$ cat src/rtl/step_cmd_sequencer_if.sv
`default_nettype none
// ============================================================================
// Module      : step_cmd_sequencer_if
// Description : Valid/ready command channel between the step command
//               sequencer (master) and the BCD counter datapath (slave).
//               Signals:
//                 cmd_valid  master->slave  command offered
//                 cmd_op     master->slave  00 CLR, 01 INC1, 10 INC2
//                 cmd_ready  slave->master  datapath accepts command
//               A command transfers at a rising clock edge where
//               cmd_valid && cmd_ready.
// Revision    : 1.0  initial release
// ============================================================================
interface step_cmd_sequencer_if;
    logic       cmd_valid;
    logic [1:0] cmd_op;
    logic       cmd_ready;

    modport master (
        output cmd_valid,
        output cmd_op,
        input  cmd_ready
    );

    modport slave (
        input  cmd_valid,
        input  cmd_op,
        output cmd_ready
    );
endinterface : step_cmd_sequencer_if
`default_nettype wire

$ cat src/rtl/step_cmd_sequencer.sv
`default_nettype none
// ============================================================================
// Module      : step_cmd_sequencer
// Description : Control block for the two-digit BCD step counter. Merges the
//               periodic tick, manual single-step presses and parity mode
//               changes into one command stream (CLR / INC1 / INC2) over a
//               valid/ready channel. Issues one CLR after reset, then keeps
//               the units digit on the selected parity by choosing +1 or +2.
// Ports       :
//   clock       in   system clock
//   reset       in   synchronous, active-low reset
//   run_en      in   1 = periodic ticks generate steps
//   parity_sel  in   0 = even sequence, 1 = odd sequence
//   step_key_n  in   manual step pushbutton, active-low, asynchronous
//   bcd0_lsb    in   bit 0 of the datapath units digit
//   cmd         if   master side of the command channel
//   tick        out  one-cycle prescaler pulse (debug)
//   state       out  FSM state: 00 INIT, 01 IDLE, 10 ISSUE
// Revision    : 1.0  initial release
// ============================================================================
module step_cmd_sequencer #(
    parameter int TICK_DIV = 50000000,  // clock cycles per tick period (>= 2)
    parameter int TICK_W   = 26         // prescaler width, 2^TICK_W >= TICK_DIV
) (
    input  wire logic             clock,
    input  wire logic             reset,
    input  wire logic             run_en,
    input  wire logic             parity_sel,
    input  wire logic             step_key_n,
    input  wire logic             bcd0_lsb,
    step_cmd_sequencer_if.master  cmd,
    output logic                  tick,
    output logic [1:0]            state
);

    // ------------------------------------------------------------------------
    // Encodings
    // ------------------------------------------------------------------------
    localparam logic [1:0] C_ST_INIT  = 2'b00;
    localparam logic [1:0] C_ST_IDLE  = 2'b01;
    localparam logic [1:0] C_ST_ISSUE = 2'b10;

    localparam logic [1:0] C_OP_CLR   = 2'b00;
    localparam logic [1:0] C_OP_INC1  = 2'b01;
    localparam logic [1:0] C_OP_INC2  = 2'b10;

    localparam logic [TICK_W-1:0] C_TICK_LAST = TICK_W'(TICK_DIV - 1);

    // ------------------------------------------------------------------------
    // Registers and their next-state values
    // ------------------------------------------------------------------------
    logic [TICK_W-1:0] presc_q, presc_d;
    logic              key_s1_q, key_s2_q, key_prev_q;
    logic              step_pend_q, step_pend_d;
    logic              align_pend_q, align_pend_d;
    logic              parity_q;
    logic [1:0]        state_q, state_d;
    logic [1:0]        op_q, op_d;
    logic              own_step_q, own_step_d;   // 1 = in-flight command is a STEP

    // ------------------------------------------------------------------------
    // Combinational helpers
    // ------------------------------------------------------------------------
    logic w_tick;
    logic w_press;
    logic w_valid;
    logic w_xfer;
    logic w_step_evt;
    logic w_step_done;
    logic w_par_chg;
    logic w_load_align;   // IDLE decides to issue an ALIGN (INC1)
    logic w_load_step;    // IDLE decides to issue a STEP
    logic w_align_drop;   // IDLE finds parity already correct, no command

    // ------------------------------------------------------------------------
    // Prescaler: free-running 0..TICK_DIV-1, independent of run_en. The tick
    // is decoded from the count so it lines up with count==TICK_DIV-1.
    // ------------------------------------------------------------------------
    assign w_tick  = (presc_q == C_TICK_LAST);

    always_comb begin
        presc_d = presc_q + TICK_W'(1);
        if (w_tick) begin
            presc_d = '0;
        end
    end

    // ------------------------------------------------------------------------
    // Key input: key_s1/key_s2 synchronize the asynchronous button; key_prev
    // holds the previous synchronized value so a press is its 1->0 edge.
    // ------------------------------------------------------------------------
    assign w_press = key_prev_q & ~key_s2_q;

    // ------------------------------------------------------------------------
    // Handshake
    // ------------------------------------------------------------------------
    assign w_xfer = w_valid & cmd.cmd_ready;

    // ------------------------------------------------------------------------
    // Pending flags. An event arriving in the same cycle as the clear wins,
    // so nothing is lost at the transfer edge.
    // ------------------------------------------------------------------------
    assign w_step_evt  = (w_tick & run_en) | w_press;
    assign w_step_done = w_xfer & (state_q == C_ST_ISSUE) & own_step_q;
    assign w_par_chg   = parity_sel ^ parity_q;

    always_comb begin
        step_pend_d  = w_step_evt | (step_pend_q & ~w_step_done);
        // The align request is retired when IDLE evaluates it, so a parity
        // change arriving while an ALIGN is in ISSUE is re-evaluated later.
        align_pend_d = w_par_chg | (align_pend_q & ~(w_load_align | w_align_drop));
    end

    // ------------------------------------------------------------------------
    // Command latch: op and owner are captured on entry to ISSUE and held
    // while cmd_valid is high, so late parity changes cannot alter them.
    // ------------------------------------------------------------------------
    always_comb begin
        op_d       = op_q;
        own_step_d = own_step_q;
        if (w_load_align) begin
            op_d       = C_OP_INC1;
            own_step_d = 1'b0;
        end else if (w_load_step) begin
            // Already on the target parity: +2 keeps it; otherwise +1 moves onto it.
            op_d       = (bcd0_lsb == parity_q) ? C_OP_INC2 : C_OP_INC1;
            own_step_d = 1'b1;
        end
        if (state_d == C_ST_INIT) begin
            op_d       = C_OP_CLR;
            own_step_d = 1'b0;
        end
    end

    // ------------------------------------------------------------------------
    // Non-FSM registers
    // ------------------------------------------------------------------------
    always_ff @(posedge clock) begin
        if (!reset) begin
            presc_q      <= '0;
            key_s1_q     <= 1'b1;
            key_s2_q     <= 1'b1;
            key_prev_q   <= 1'b1;
            step_pend_q  <= 1'b0;
            align_pend_q <= 1'b0;
            parity_q     <= parity_sel;
            op_q         <= C_OP_CLR;
            own_step_q   <= 1'b0;
        end else begin
            presc_q      <= presc_d;
            key_s1_q     <= step_key_n;
            key_s2_q     <= key_s1_q;
            key_prev_q   <= key_s2_q;
            step_pend_q  <= step_pend_d;
            align_pend_q <= align_pend_d;
            parity_q     <= parity_sel;
            op_q         <= op_d;
            own_step_q   <= own_step_d;
        end
    end

    // ------------------------------------------------------------------------
    // FSM process 1: state register
    // ------------------------------------------------------------------------
    always_ff @(posedge clock) begin
        if (!reset) begin
            state_q <= C_ST_INIT;
        end else begin
            state_q <= state_d;
        end
    end

    // ------------------------------------------------------------------------
    // FSM process 2: next state and IDLE decisions. Alignment outranks a
    // pending step so the parity is corrected before counting resumes.
    // ------------------------------------------------------------------------
    always_comb begin
        state_d      = state_q;
        w_load_align = 1'b0;
        w_load_step  = 1'b0;
        w_align_drop = 1'b0;
        case (state_q)
            C_ST_INIT: begin
                if (w_xfer) begin
                    state_d = C_ST_IDLE;
                end
            end
            C_ST_IDLE: begin
                if (align_pend_q) begin
                    if (bcd0_lsb != parity_q) begin
                        w_load_align = 1'b1;
                        state_d      = C_ST_ISSUE;
                    end else begin
                        w_align_drop = 1'b1;
                    end
                end else if (step_pend_q) begin
                    w_load_step = 1'b1;
                    state_d     = C_ST_ISSUE;
                end
            end
            C_ST_ISSUE: begin
                if (w_xfer) begin
                    state_d = C_ST_IDLE;
                end
            end
            default: begin
                state_d = C_ST_INIT;
            end
        endcase
    end

    // ------------------------------------------------------------------------
    // FSM process 3: outputs. cmd_valid is masked while reset is low so a
    // command can never transfer on the reset edge; the channel restarts
    // cleanly with CLR from INIT.
    // ------------------------------------------------------------------------
    always_comb begin
        w_valid       = reset & ((state_q == C_ST_INIT) | (state_q == C_ST_ISSUE));
        cmd.cmd_valid = w_valid;
        cmd.cmd_op    = op_q;
        tick          = w_tick;
        state         = state_q;
    end

endmodule : step_cmd_sequencer
`default_nettype wire

$ cat src/flat_wrapper.sv
// flat-port wrapper written by rule: the top's interface ports become plain ports
module step_cmd_sequencer_flat 
#(
    parameter int TICK_DIV = 50000000,                                        
    parameter int TICK_W   = 26                                                 
)
  (clock, reset, run_en, parity_sel, step_key_n, bcd0_lsb, tick, state, cmd_cmd_valid, cmd_cmd_op, cmd_cmd_ready);
  step_cmd_sequencer_if cmd_i ();
  input  wire logic clock;
  input  wire logic reset;
  input  wire logic run_en;
  input  wire logic parity_sel;
  input  wire logic step_key_n;
  input  wire logic bcd0_lsb;
  output logic tick;
  output logic [1:0] state;
  output wire logic [$bits(cmd_i.cmd_valid)-1:0] cmd_cmd_valid;
  output wire logic [$bits(cmd_i.cmd_op)-1:0] cmd_cmd_op;
  input wire logic [$bits(cmd_i.cmd_ready)-1:0] cmd_cmd_ready;
  assign cmd_cmd_valid = cmd_i.cmd_valid;
  assign cmd_cmd_op = cmd_i.cmd_op;
  assign cmd_i.cmd_ready = cmd_cmd_ready;
  step_cmd_sequencer #(.TICK_DIV(TICK_DIV), .TICK_W(TICK_W)) u_core (.clock(clock), .reset(reset), .run_en(run_en), .parity_sel(parity_sel), .step_key_n(step_key_n), .bcd0_lsb(bcd0_lsb), .cmd(cmd_i), .tick(tick), .state(state));
endmodule
$ cat config.mk
export PLATFORM = ihp-sg13g2
export DESIGN_NAME = step_cmd_sequencer_flat
export DESIGN_NICKNAME = d
export VERILOG_FILES = /design/src/rtl/step_cmd_sequencer_if.sv /design/src/rtl/step_cmd_sequencer.sv /design/src/flat_wrapper.sv
export SDC_FILE = /design/constraint.sdc
export NUM_CORES = 1
export LEC_CHECK = 0
export ABC_AREA = 1
export BUFFER_PORTS_ARGS = -buffer_cell sg13g2_buf_2
export CAP_MARGIN = 10
export CORE_UTILIZATION = 25
export CTS_BUF_LIST = sg13g2_buf_8 sg13g2_buf_16
export CTS_CLUSTER_DIAMETER = 60
export DETAILED_ROUTE_END_ITERATION = 12
export GPL_TIMING_DRIVEN = 0
export SLEW_MARGIN = 20
export SYNTH_ARGS = -nofsm -noshare
export SYNTH_HDL_FRONTEND = slang
export SYNTH_SLANG_ARGS = --single-unit
$ cat constraint.sdc
create_clock -name clock -period 4.3 [get_ports clock]
set_input_delay 0.86 -clock clock [delete_from_list [all_inputs] [get_ports clock]]
set_output_delay 0.86 -clock clock [all_outputs]
set_load 0.02 [all_outputs]
**Yosys cells after proc, flatten, opt, wreduce, memory -nomap -nowiden**

Index checks and enable logic that the tools add are counted.

- Add/subtract/negate cells: 1
- $mul: 0
- Div/mod/pow operators: 0
- Order comparisons: 0
- Eq/ne operators: 5
- Shift-type cells: 0
- Muxes and demuxes: 17
- Bitwise logic cells: 18
- Reduce and logical (&&, ||, !) cells: 7

Operator list:

| cell | count |
|---|---|
| 26-bit by 1-bit adder with 26-bit output, second input constant | 1 |
| 26-bit == test, second input constant | 1 |
| 1-bit 2-to-1 mux | 11 |
| 2-bit 2-to-1 mux | 5 |
| 1-bit AND | 8 |
| 2-bit OR reduction | 3 |
| 1-bit OR | 5 |
| 2-bit zero test | 2 |
| 1-bit NOT | 4 |
| 2-bit one-hot mux with 2 select lines | 1 |
| 3-bit OR reduction | 1 |
| 2-bit by 1-bit == test with 1-bit output, second input constant | 1 |
| 2-bit == test, second input constant | 1 |
| 2-bit nonzero test | 1 |
| 1-bit == test | 1 |
| 1-bit != test | 1 |
| 1-bit XOR | 1 |

- Register bits after elaboration: 37
- Bits in latches: 0
- Memory bits (writable): 0
- Bits in read-only memories: 0
- Logic and storage cells: 59
- Memories kept: 0

**Longest topological paths before layout**

Gate-level depths: netlist of run 1.

- Word-level depth: 9
- Mapped depth: 9
- Depth with buffers taken out: 9

**Least setup slack after synthesis of run 1**

No wires, ideal clock.

- Path type: input -> output
- From: input reset
- To: output cmd_cmd_valid
- Arrival time: 1139 ps
- Data required time: 3440 ps
- Setup slack: 2301 ps
- Cell stages on the path: 2
- Path buffers: 0
- Cell sequence: inv_1 nor2_1

- Word-level cells in the longest chain between the ends: 1

RTL lines:

| item | RTL line | RTL |
|---|---|---|
| start: declaration | flat_wrapper.sv:10 | `input wire logic reset;` |
| 1-bit AND | step_cmd_sequencer.sv:218 | `w_valid = reset & ((state_q == C_ST_INIT) \| (state_q == C_ST_ISSUE));` |
| end: declaration | flat_wrapper.sv:17 | `output wire logic [$bits(cmd_i.cmd_valid)-1:0] cmd_cmd_valid;` |

No other way between the ends.

**Worst setup path in the final report of run 1**

Ends and elaborated chain as after synthesis.

==> flow_summary.yaml, run 1 <==
power_and_ir_drop:
  power.switching_fraction_pct: 14.7
  combPwrFrac_pct: 3.0
  power_switching_mw: 0.109
  p_leak_nw: 540
  share_seq_of_total_power_pct: 63.6
  power.share.clock_pct: 33.4
  power_density_nw_per_um2: 196
  finalPower_mw: 0.742
  peak_supply_drop_uv: 3340
  intPower_mw: 0.633
clock_tree:
  cts_inserted_buffers: 9
  h-tree-depth: 3
  post-cts-setup-buffer-count: 0
  worstSkewPairLatency_ns: 0.17
  cts.reportedPaths.clkPinSlew_ns: 0.03
  deepest_clock_path_buffer_count: 2
  cts_hold_repair.buffers: 0
  tritoncts: "done"
  clock_sinks: 37
  root_buffer: "sg13g2_buf_8"
  cts-resized-gates: 0
timing:
  period_share_pct: 52.5
  slew_worst_pin_ns: 0.352
  finClkSkew_ns: 0.00241
  finalSetupViolCount: 0
  final_period_minus_worst_setup_slack_ns: 2.26
  timing_max_transition_violations_final: 0
  max_fanout_violation_count: 0
  fmax_mhz: 443
  max-slew-margin-rel_pct: 85.9
  timing_hold_violations_final: 0
  setup-tns-final_ns: 0
  unrepaired_setup_endpoints_after_global_routing: "false"
setup_path:
  critical_path.startpoint_type: "primary input"
  cp-end-kind: "output port"
  timing.critical_path.arrival_ns: 1.40
  critPathMaxFanout: 8
  critPathKind: "in -> out"
  critical_path_required_ns: 3.44
routing:
  route.detailed.drc: 0
  route.antenna.remaining_nets: 0
  detail_route.first_pass.iterations: 4
  routed-via-count: 1352
  totalWireLength_um: 4600
  drt-initial-drc-count: 45
  avgViaCountPerCell: 5.20
  drt-wirelength-per-cell_um: 17.7
global_route:
  grt_first_pass_wirelength_um: 7820
  maximum_number_of_pins_on_one_net_before_global_route_repair: 9
  track_usage_pct: 3.22
  first_global_vias: 1372
  antenna_found_initial: 0
  grt.overflow.total: 0
finish:
  fin_area_um2: 3790
  post_route_cells_drive_above_1_share_pct: 11.5
  multi_input_area_um2: 1190
  fill_cells: 843
  antenna_cells: 0
  areaGrowthSynthToFinish_pct: 19.3
  register_area_um2: 1810
  final_cells: 260
  final_nets: 266
  mostFrequentLayoutCells: "sg13g2_dfrbpq_1 (37), sg13g2_tiehi (37), sg13g2_inv_1 (29)"
job:
  drv_cap: 0
logic_synthesis:
  synth_simple_gate_area_share_pct: 30.5
  synth_top_area_cell: "sg13g2_dfrbpq_1"
  mappedNetlistArea_um2: 3180
  netlist-cell-type-count: 24
  main_area_contributors_after_synthesis: "sg13g2_dfrbpq_1 (57%), sg13g2_nand2_1 (6.2%), sg13g2_nor2_1 (5.5%)"
  synth_top_area_share_pct: 57.1
  synth-compound-area-share_pct: 5.20
  synthesis.area_per_instance_um2: 16.0
  synth_seq_cells: 37
  combinational_family_with_the_most_area_after_synthesis: "simple AND/OR/NAND/NOR gates"
  post_synth_inst_count: 198
  post_synth_xor_area_fraction_pct: 1.83
  ys_seq_area_share_pct: 57.1
  synth_mux_area_share_pct: 0
  synth_warnings: 1
floorplanning:
  row_count: 29
  die_area_um2: 21800
  horizontal_die_dimension_um: 148
  design.core.area_um2: 12300
  n_tap_cell: 0
  io-pin-count: 13
  overall_die_height_um: 148
  start_util_pct: 25.8
min_path:
  worstHoldPathType: "reg -> reg"
placement:
  globalplace.congestion: 0.436
  detailedPlacementHpwl_um: 3550
  post-place-cells: 248
  buffer_ports.inserted: 12
  dpl_cell_area_um2: 3560
run_status:
  result_of_the_run: "completed"
-- synth_stat cells (all sizes together) --
library cell  number
a21oi             15
a22oi              1
and2               1
and3               3
buf                2
dfrbpq            37
inv               27
nand2             28
nand2b             4
nand3              6
nand3b             1
nand4              7
nor2              24
nor2b              9
nor3              24
nor4               2
o21ai              2
tiehi              1
xnor2              4
-- layout make-up --
cell class,count,share of cell area [%]
clock buffers,9,5.60
inverters,27,3.93
flip-flops and latches,37,47.8
tie cells,37,7.08
plain buffers,2,0.431
clock inverters,3,0.431
multi-input cells,131,31.5
repair buffers,14,3.26
-- stage by stage --
stage	utilization, %	hold slack, ns	setup WS, ns
after detailed placement	28.9	0.264	2.01
after global placement	28.8	0.255	2.09
after global routing	30.8	0.300	1.85
after CTS	30.8	0.272	1.99
final	30.8	0.270	2.04
after floorplan	-	0.252	2.30
-- kinds of logic (layout without fill, tap and decap cells) --
kind of cell,Yosys count,after routing
AOI/OAI and AO/OA,18,18
xor gates and xnor gates,4,4
buffers and inverters,29,55
DFF,37,37
other,1,37
and+or+nand+nor,109,109
-- metal layers --
| metal | global-route usage, % | up-vias | wire length, µm |
|---|---|---|---|
| Metal2 | 8.01 | 579 | 2540 |
| Metal3 | 5.19 | 10 | 2000 |
| Metal1 | - | 763 | - |
| Metal5 | 0 | - | 0 |
| Metal4 | 0 | 0 | 58 |
-- worst paths after layout --
| check | startpoint | end | slack (ns) | cells past startpoint |
|---|---|---|---|---|
| hold / removal | u_core.key_s1_q | u_core.key_s2_q | 0.27 | 1 |
| hold reg to reg | u_core.key_s1_q | u_core.key_s2_q | 0.27 | 1 |
| setup / recovery | reset | cmd_cmd_valid | 2.04 | 5 |
| setup reg to reg | u_core.presc_q[0] | u_core.presc_q[8] | 2.34 | 9 |
-- power groups by stage --
| stage | logic (mW) | registers, mW | clock network [mW] |
|---|---|---|---|
| 5_1_grt | 0.0261 | 0.472 | 0.271 |
| 2_1_floorplan | 0.0149 | 0.476 | 0 |
| 4_1_cts | 0.0226 | 0.472 | 0.255 |
| 3_3_place_gp | 0.0216 | 0.476 | 0 |
| 3_5_place_dp | 0.0226 | 0.476 | 0 |
| 6_report | 0.0226 | 0.472 | 0.248 |
-- state kept, by name, indices dropped and copies added (netlist names) --
name,count
u_core.state,2
u_core.key_s1_q,1
u_core.presc_q,26
u_core.parity_q,1
u_core.align_pend_q,1
u_core.key_s2_q,1
u_core.key_prev_q,1
u_core.cmd.cmd_op,2
u_core.step_pend_q,1
u_core.own_step_q,1
-- worst max-delay path, stage by stage --
cell and delay (ns):
sg13g2_buf_2 0.07, sg13g2_inv_1 0.05, sg13g2_buf_1 0.14, sg13g2_nor2_1 0.13, sg13g2_buf_2 0.14
No activity file was read; power rests on OpenSTA's default activity.
==> run 2: changes to the inputs <==
Settings changed: ABC_AREA 1 to 0.
Clock period 4.3 ns to 2.2 ns, I/O delays scaled along.
==> flow_summary.yaml, run 2 <==
finish:
  regMostFlops: "u_core.presc_q"
  post_route_cells_drive_above_1_share_pct: 12.5
  final_nets: 285
  final_core_area_utilization_pct: 30.6
  mostFrequentLayoutCells: "sg13g2_dfrbpq_1 (37), sg13g2_tiehi (37), sg13g2_o21ai_1 (18)"
  fin_area_um2: 4340
  fill_cells: 963
  final_cells: 279
  antenna_cells: 0
  largest_reg_flops: 26
  areaGrowthSynthToFinish_pct: 17.8
setup_path:
  critical_path_required_ns: 1.76
  timing.critical_path.arrival_ns: 1.18
  critPathMaxFanout: 5
  max_stage_delay_ns: 0.29
  critical_path.startpoint_type: "flop"
  crit_path_top_delay_cell: "sg13g2_nand4_1"
  crit_path_cell_trace: "nor2b_1 -> nand4_1 -> nor3_2 -> buf_2"
  critPathKind: "reg -> out"
  cp-end-kind: "output port"
clock_tree:
  cts_hold_repair.buffers: 0
  cts.reportedPaths.clkPinSlew_ns: 0.03
  worstSkewPairLatency_ns: 0.17
  cts_inserted_buffers: 9
  deepest_clock_path_buffer_count: 2
  cts-resized-gates: 0
  clock_sinks: 37
  post-cts-setup-buffer-count: 0
  tritoncts: "done"
  h-tree-depth: 3
  root_buffer: "sg13g2_buf_8"
logic_synthesis:
  post_synth_inst_count: 211
  main_area_contributors_after_synthesis: "sg13g2_dfrbpq_1 (49%), sg13g2_a221oi_1 (5.5%), sg13g2_nand4_1 (4.7%)"
  synth_top_area_cell: "sg13g2_dfrbpq_1"
  synthFlopType: "sg13g2_dfrbpq_1"
  synth_top_cells_by_count: "sg13g2_dfrbpq_1 (37), sg13g2_o21ai_1 (18), sg13g2_nand4_1 (16)"
  yosysMostFrequentCell: "sg13g2_dfrbpq_1"
  synth_top_area_share_pct: 49.2
  netlist-cell-type-count: 33
  mappedNetlistArea_um2: 3690
  synthesis.area_per_instance_um2: 17.5
  synth_seq_cells: 37
  ys_seq_area_share_pct: 49.2
  synth_warnings: 1
floorplanning:
  horizontal_die_dimension_um: 156
  die_area_um2: 24500
  overall_die_height_um: 156
  design.core.area_um2: 14200
  start_util_pct: 26.0
  n_tap_cell: 0
  io-pin-count: 13
  row_count: 31
timing:
  finalSetupViolCount: 0
  finClkSkew_ns: 0.00415
  timing_max_transition_violations_final: 0
  max-slew-margin-rel_pct: 88.2
  slew_worst_pin_ns: 0.297
  final.setup.worst_slack_ns: 0.582
  setup-tns-final_ns: 0
  timing_hold_violations_final: 0
  fmax_mhz: 618
  worst_hold_slack_ns: 0.270
  max_fanout_violation_count: 0
  final_period_minus_worst_setup_slack_ns: 1.62
  period_share_pct: 73.5
  unrepaired_setup_endpoints_after_global_routing: "false"
global_route:
  grt.overflow.total: 0
  first_global_vias: 1697
  grt_first_pass_wirelength_um: 9860
  maximum_number_of_pins_on_one_net_before_global_route_repair: 9
  antenna_found_initial: 0
  track_usage_pct: 3.55
routing:
  avgViaCountPerCell: 6.17
  detail_route.first_pass.iterations: 4
  drt-initial-drc-count: 70
  route.detailed.drc: 0
  totalWireLength_um: 5950
  routed-via-count: 1721
  drt-wirelength-per-cell_um: 21.3
  route.antenna.remaining_nets: 0
placement:
  post-place-ws_ns: 0.753
  detailedPlacementHpwl_um: 4490
  post-place-cells: 267
  dpl_cell_area_um2: 4120
  buffer_ports.inserted: 12
  globalplace.congestion: 0.452
power_and_ir_drop:
  p_leak_nw: 625
  peak_supply_drop_uv: 3430
  finalPower_mw: 1.47
  power_density_nw_per_um2: 338
job:
  drv_cap: 0
run_status:
  result_of_the_run: "completed"
min_path:
  worstHoldPathType: "reg -> reg"
-- run 2: cell types whose count changed after synthesis, sizes merged, moves of 9 or more --
cell / delta
nor3: -15
o21ai: +16
inv: -20
nand4: +9
a221oi: +14
nor2: -9
nand2: -14
a21oi: -10
-- run 2: power by group --
group          switching [mW]  internal [mW]
logic                  0.0315         0.0190
clock network           0.183          0.304
registers             0.00858          0.921
-- run 2: final cells by class --
| cell class | instances | area [µm²] | share of cell area, % |
|---|---|---|---|
| tie | 37 | 269 | 6.18 |
| inverter | 7 | 38.1 | 0.877 |
| clock inverter | 3 | 16.3 | 0.376 |
| sequential | 37 | 1810 | 41.7 |
| buffer | 11 | 143 | 3.30 |
| clock buffer | 9 | 212 | 4.89 |
| timing repair buffer | 20 | 167 | 3.84 |
| multi-input combinational | 155 | 1690 | 38.8 |
-- run 2: final timing paths --
check,from,endpoint,slack (ns),depth (start not counted)
max reg2reg,u_core.presc_q[25],u_core.presc_q[16],0.76,6
max,u_core.presc_q[25],tick,0.58,4
min reg2reg,u_core.key_s1_q,u_core.key_s2_q,0.27,1
min,u_core.key_s1_q,u_core.key_s2_q,0.27,1
-- run 2: cell families (layout without fill, tap and decap cells) --
| group | Yosys count | in the layout | share of synthesized area [%] |
|---|---|---|---|
| buf+inv | 18 | 50 | 4.92 |
| simple gates | 100 | 100 | 27.9 |
| flops | 37 | 37 | 49.2 |
| compound gates | 42 | 42 | 12.7 |
| xor+xnor | 13 | 13 | 5.12 |
| other cells | 1 | 37 | 0.197 |
-- run 2: critical path, delay by kind of cell, from the launching register on --
family / cells / cell delay, ns
buf+inv: 1 / 0.16
flops: 1 / 0.20
simple gates: 3 / 0.65
-- run 2: metal layers --
metal | up-vias | global-route usage, % | wire length, µm
Metal3 | 39 | 5.84 | 2620
Metal5 | - | 0 | 0
Metal1 | 911 | - | -
Metal2 | 771 | 8.64 | 3150
Metal4 | 0 | 0 | 171
==> run 3: changes to the inputs <==
Clock period 2.2 ns to 1.6 ns, I/O delays scaled along.
==> flow_summary.yaml, run 3 (synthesis gave the netlist of run 2 again) <==
run_status:
  result_of_the_run: "completed"
clock_tree:
  tritoncts: "done"
  cts_inserted_buffers: 9
  deepest_clock_path_buffer_count: 2
  worstSkewPairLatency_ns: 0.17
  clock_sinks: 37
  root_buffer: "sg13g2_buf_8"
  cts.reportedPaths.clkPinSlew_ns: 0.03
  cts_hold_repair.buffers: 0
  h-tree-depth: 3
finish:
  post_route_cells_drive_above_1_share_pct: 12.5
  final_cells: 281
  fill_cells: 963
  largest_reg_flops: 26
  regMostFlops: "u_core.presc_q"
  areaGrowthSynthToFinish_pct: 18.2
  antenna_cells: 0
  final_nets: 287
  mostFrequentLayoutCells: "sg13g2_dfrbpq_1 (37), sg13g2_tiehi (37), sg13g2_o21ai_1 (18)"
timing:
  final_period_minus_worst_setup_slack_ns: 1.43
  final.setup.worst_slack_ns: 0.173
  period_share_pct: 89.2
  unrepaired_setup_endpoints_after_global_routing: "false"
  max_fanout_violation_count: 0
  max-slew-margin-rel_pct: 88.3
  setup-tns-final_ns: 0
  timing_hold_violations_final: 0
  finClkSkew_ns: 0.00415
  finalSetupViolCount: 0
  slew_worst_pin_ns: 0.292
  fmax_mhz: 701
  timing_max_transition_violations_final: 0
power_and_ir_drop:
  peak_supply_drop_uv: 4710
  p_leak_nw: 624
  power_density_nw_per_um2: 463
  finalPower_mw: 2.02
global_route:
  track_usage_pct: 3.55
  antenna_found_initial: 0
  first_global_vias: 1697
  maximum_number_of_pins_on_one_net_before_global_route_repair: 9
  grt.overflow.total: 0
  grt_first_pass_wirelength_um: 9860
setup_path:
  crit_path_top_delay_cell: "sg13g2_nor4_2"
  crit_end: "tick"
  rr_endpoint: "u_core.presc_q[16]"
  launching_element_of_the_worst_setup_path: "u_core.presc_q[8]"
  reg2reg_setup_slack_ns: 0.17
  max_stage_delay_ns: 0.23
  critical_path.startpoint_type: "flop"
  timing.critical_path.arrival_ns: 1.11
  critical_path_required_ns: 1.28
  regToRegStartpoint: "u_core.presc_q[25]"
  cp-end-kind: "output port"
  rr_worst_depth: 6
  critPathMaxFanout: 4
  critPathKind: "reg -> out"
  crit_path_cell_trace: "nor4_2 -> nand4_1 -> nor3_2 -> buf_2"
min_path:
  worstHoldPathType: "in -> reg"
floorplanning:
  start_util_pct: 26.0
  n_tap_cell: 0
  horizontal_die_dimension_um: 156
  design.core.area_um2: 14200
  die_area_um2: 24500
  overall_die_height_um: 156
  io-pin-count: 13
  row_count: 31
routing:
  routed-via-count: 1725
  route.detailed.drc: 0
  detail_route.first_pass.iterations: 4
  avgViaCountPerCell: 6.14
  totalWireLength_um: 5980
  wl_metal3_um: 2630
  route.antenna.remaining_nets: 0
  wirelength_metal2_um: 3180
  drt-wirelength-per-cell_um: 21.3
  drt-initial-drc-count: 78
  metal4_wirelength_um: 171
  highest_layer: "Metal4"
placement:
  post-place-ws_ns: 0.180
  post-place-cells: 267
  globalplace.congestion: 0.452
  buffer_ports.inserted: 12
  detailedPlacementHpwl_um: 4490
job:
  drv_cap: 0
==> run 3: changes by cell type in the layout (fill, tap and decap cells not counted) <==
cell,change
sg13g2_buf_1,+2
==> run 3: metal layers <==
| metal | up-vias | global-route usage, % |
|---|---|---|
| Metal3 | 39 | 5.84 |
| Metal5 | - | 0 |
| Metal1 | 915 | - |
| Metal4 | 0 | 0 |
| Metal2 | 771 | 8.64 |
==> run 3: metrics by stage <==
stage / utilization, % / hold slack (ns) / instance area [µm²]
2_1_floorplan: - / 0.252 / 3950
3_3_place_gp: 28.6 / 0.261 / 4060
3_5_place_dp: 29.0 / 0.265 / 4120
4_1_cts: 30.6 / 0.238 / 4340
5_1_grt: 30.7 / 0.228 / 4360
6_report: 30.7 / 0.247 / 4360
==> run 3: worst min path at each step <==
stage / start / end / slack (ns) / cells past startpoint
floorplan: u_core.key_s1_q / u_core.key_s2_q / 0.25 / 1
global placement: u_core.key_s1_q / u_core.key_s2_q / 0.26 / 1
detailed placement: u_core.key_s1_q / u_core.key_s2_q / 0.26 / 1
CTS: parity_sel / u_core.parity_q / 0.24 / 1
global route: parity_sel / u_core.parity_q / 0.23 / 1
finish: parity_sel / u_core.parity_q / 0.25 / 1
==> run 3: layout make-up <==
cell class              instances  area [µm²]  share of cell area, %
plain buffers                  11         143                   3.29
tie cells                      37         269                   6.16
multi-input cells             155        1690                   38.7
clock buffers                   9         212                   4.87
flip-flops and latches         37        1810                   41.6
clock inverters                 3        16.3                  0.375
repair buffers                 22         181                   4.16
inverters                       7        38.1                  0.874
==> run 3: timing repair <==
| action | CTS | global route |
|---|---|---|
| setup buffers | 0 | 2 |
| endpoints found under the setup margin | 0 | 1 |
| hold endpoints to repair | 0 | 0 |
| resized for setup | 0 | 0 |
==> run 3: power by group <==
| group | internal [mW] | switching (mW) | total [mW] |
|---|---|---|---|
| Sequential | 1.27 | 0.0118 | 1.28 |
| Clock | 0.418 | 0.251 | 0.669 |
| Combinational | 0.0261 | 0.0433 | 0.0694 |
| Total | 1.71 | 0.306 | 2.02 |
==> run 3: worst max-delay path, delay by kind of cell (launching register included) <==
kind / cells / cell delay [ns]
simple gates: 3 / 0.59
flops: 1 / 0.22
buf+inv: 1 / 0.14
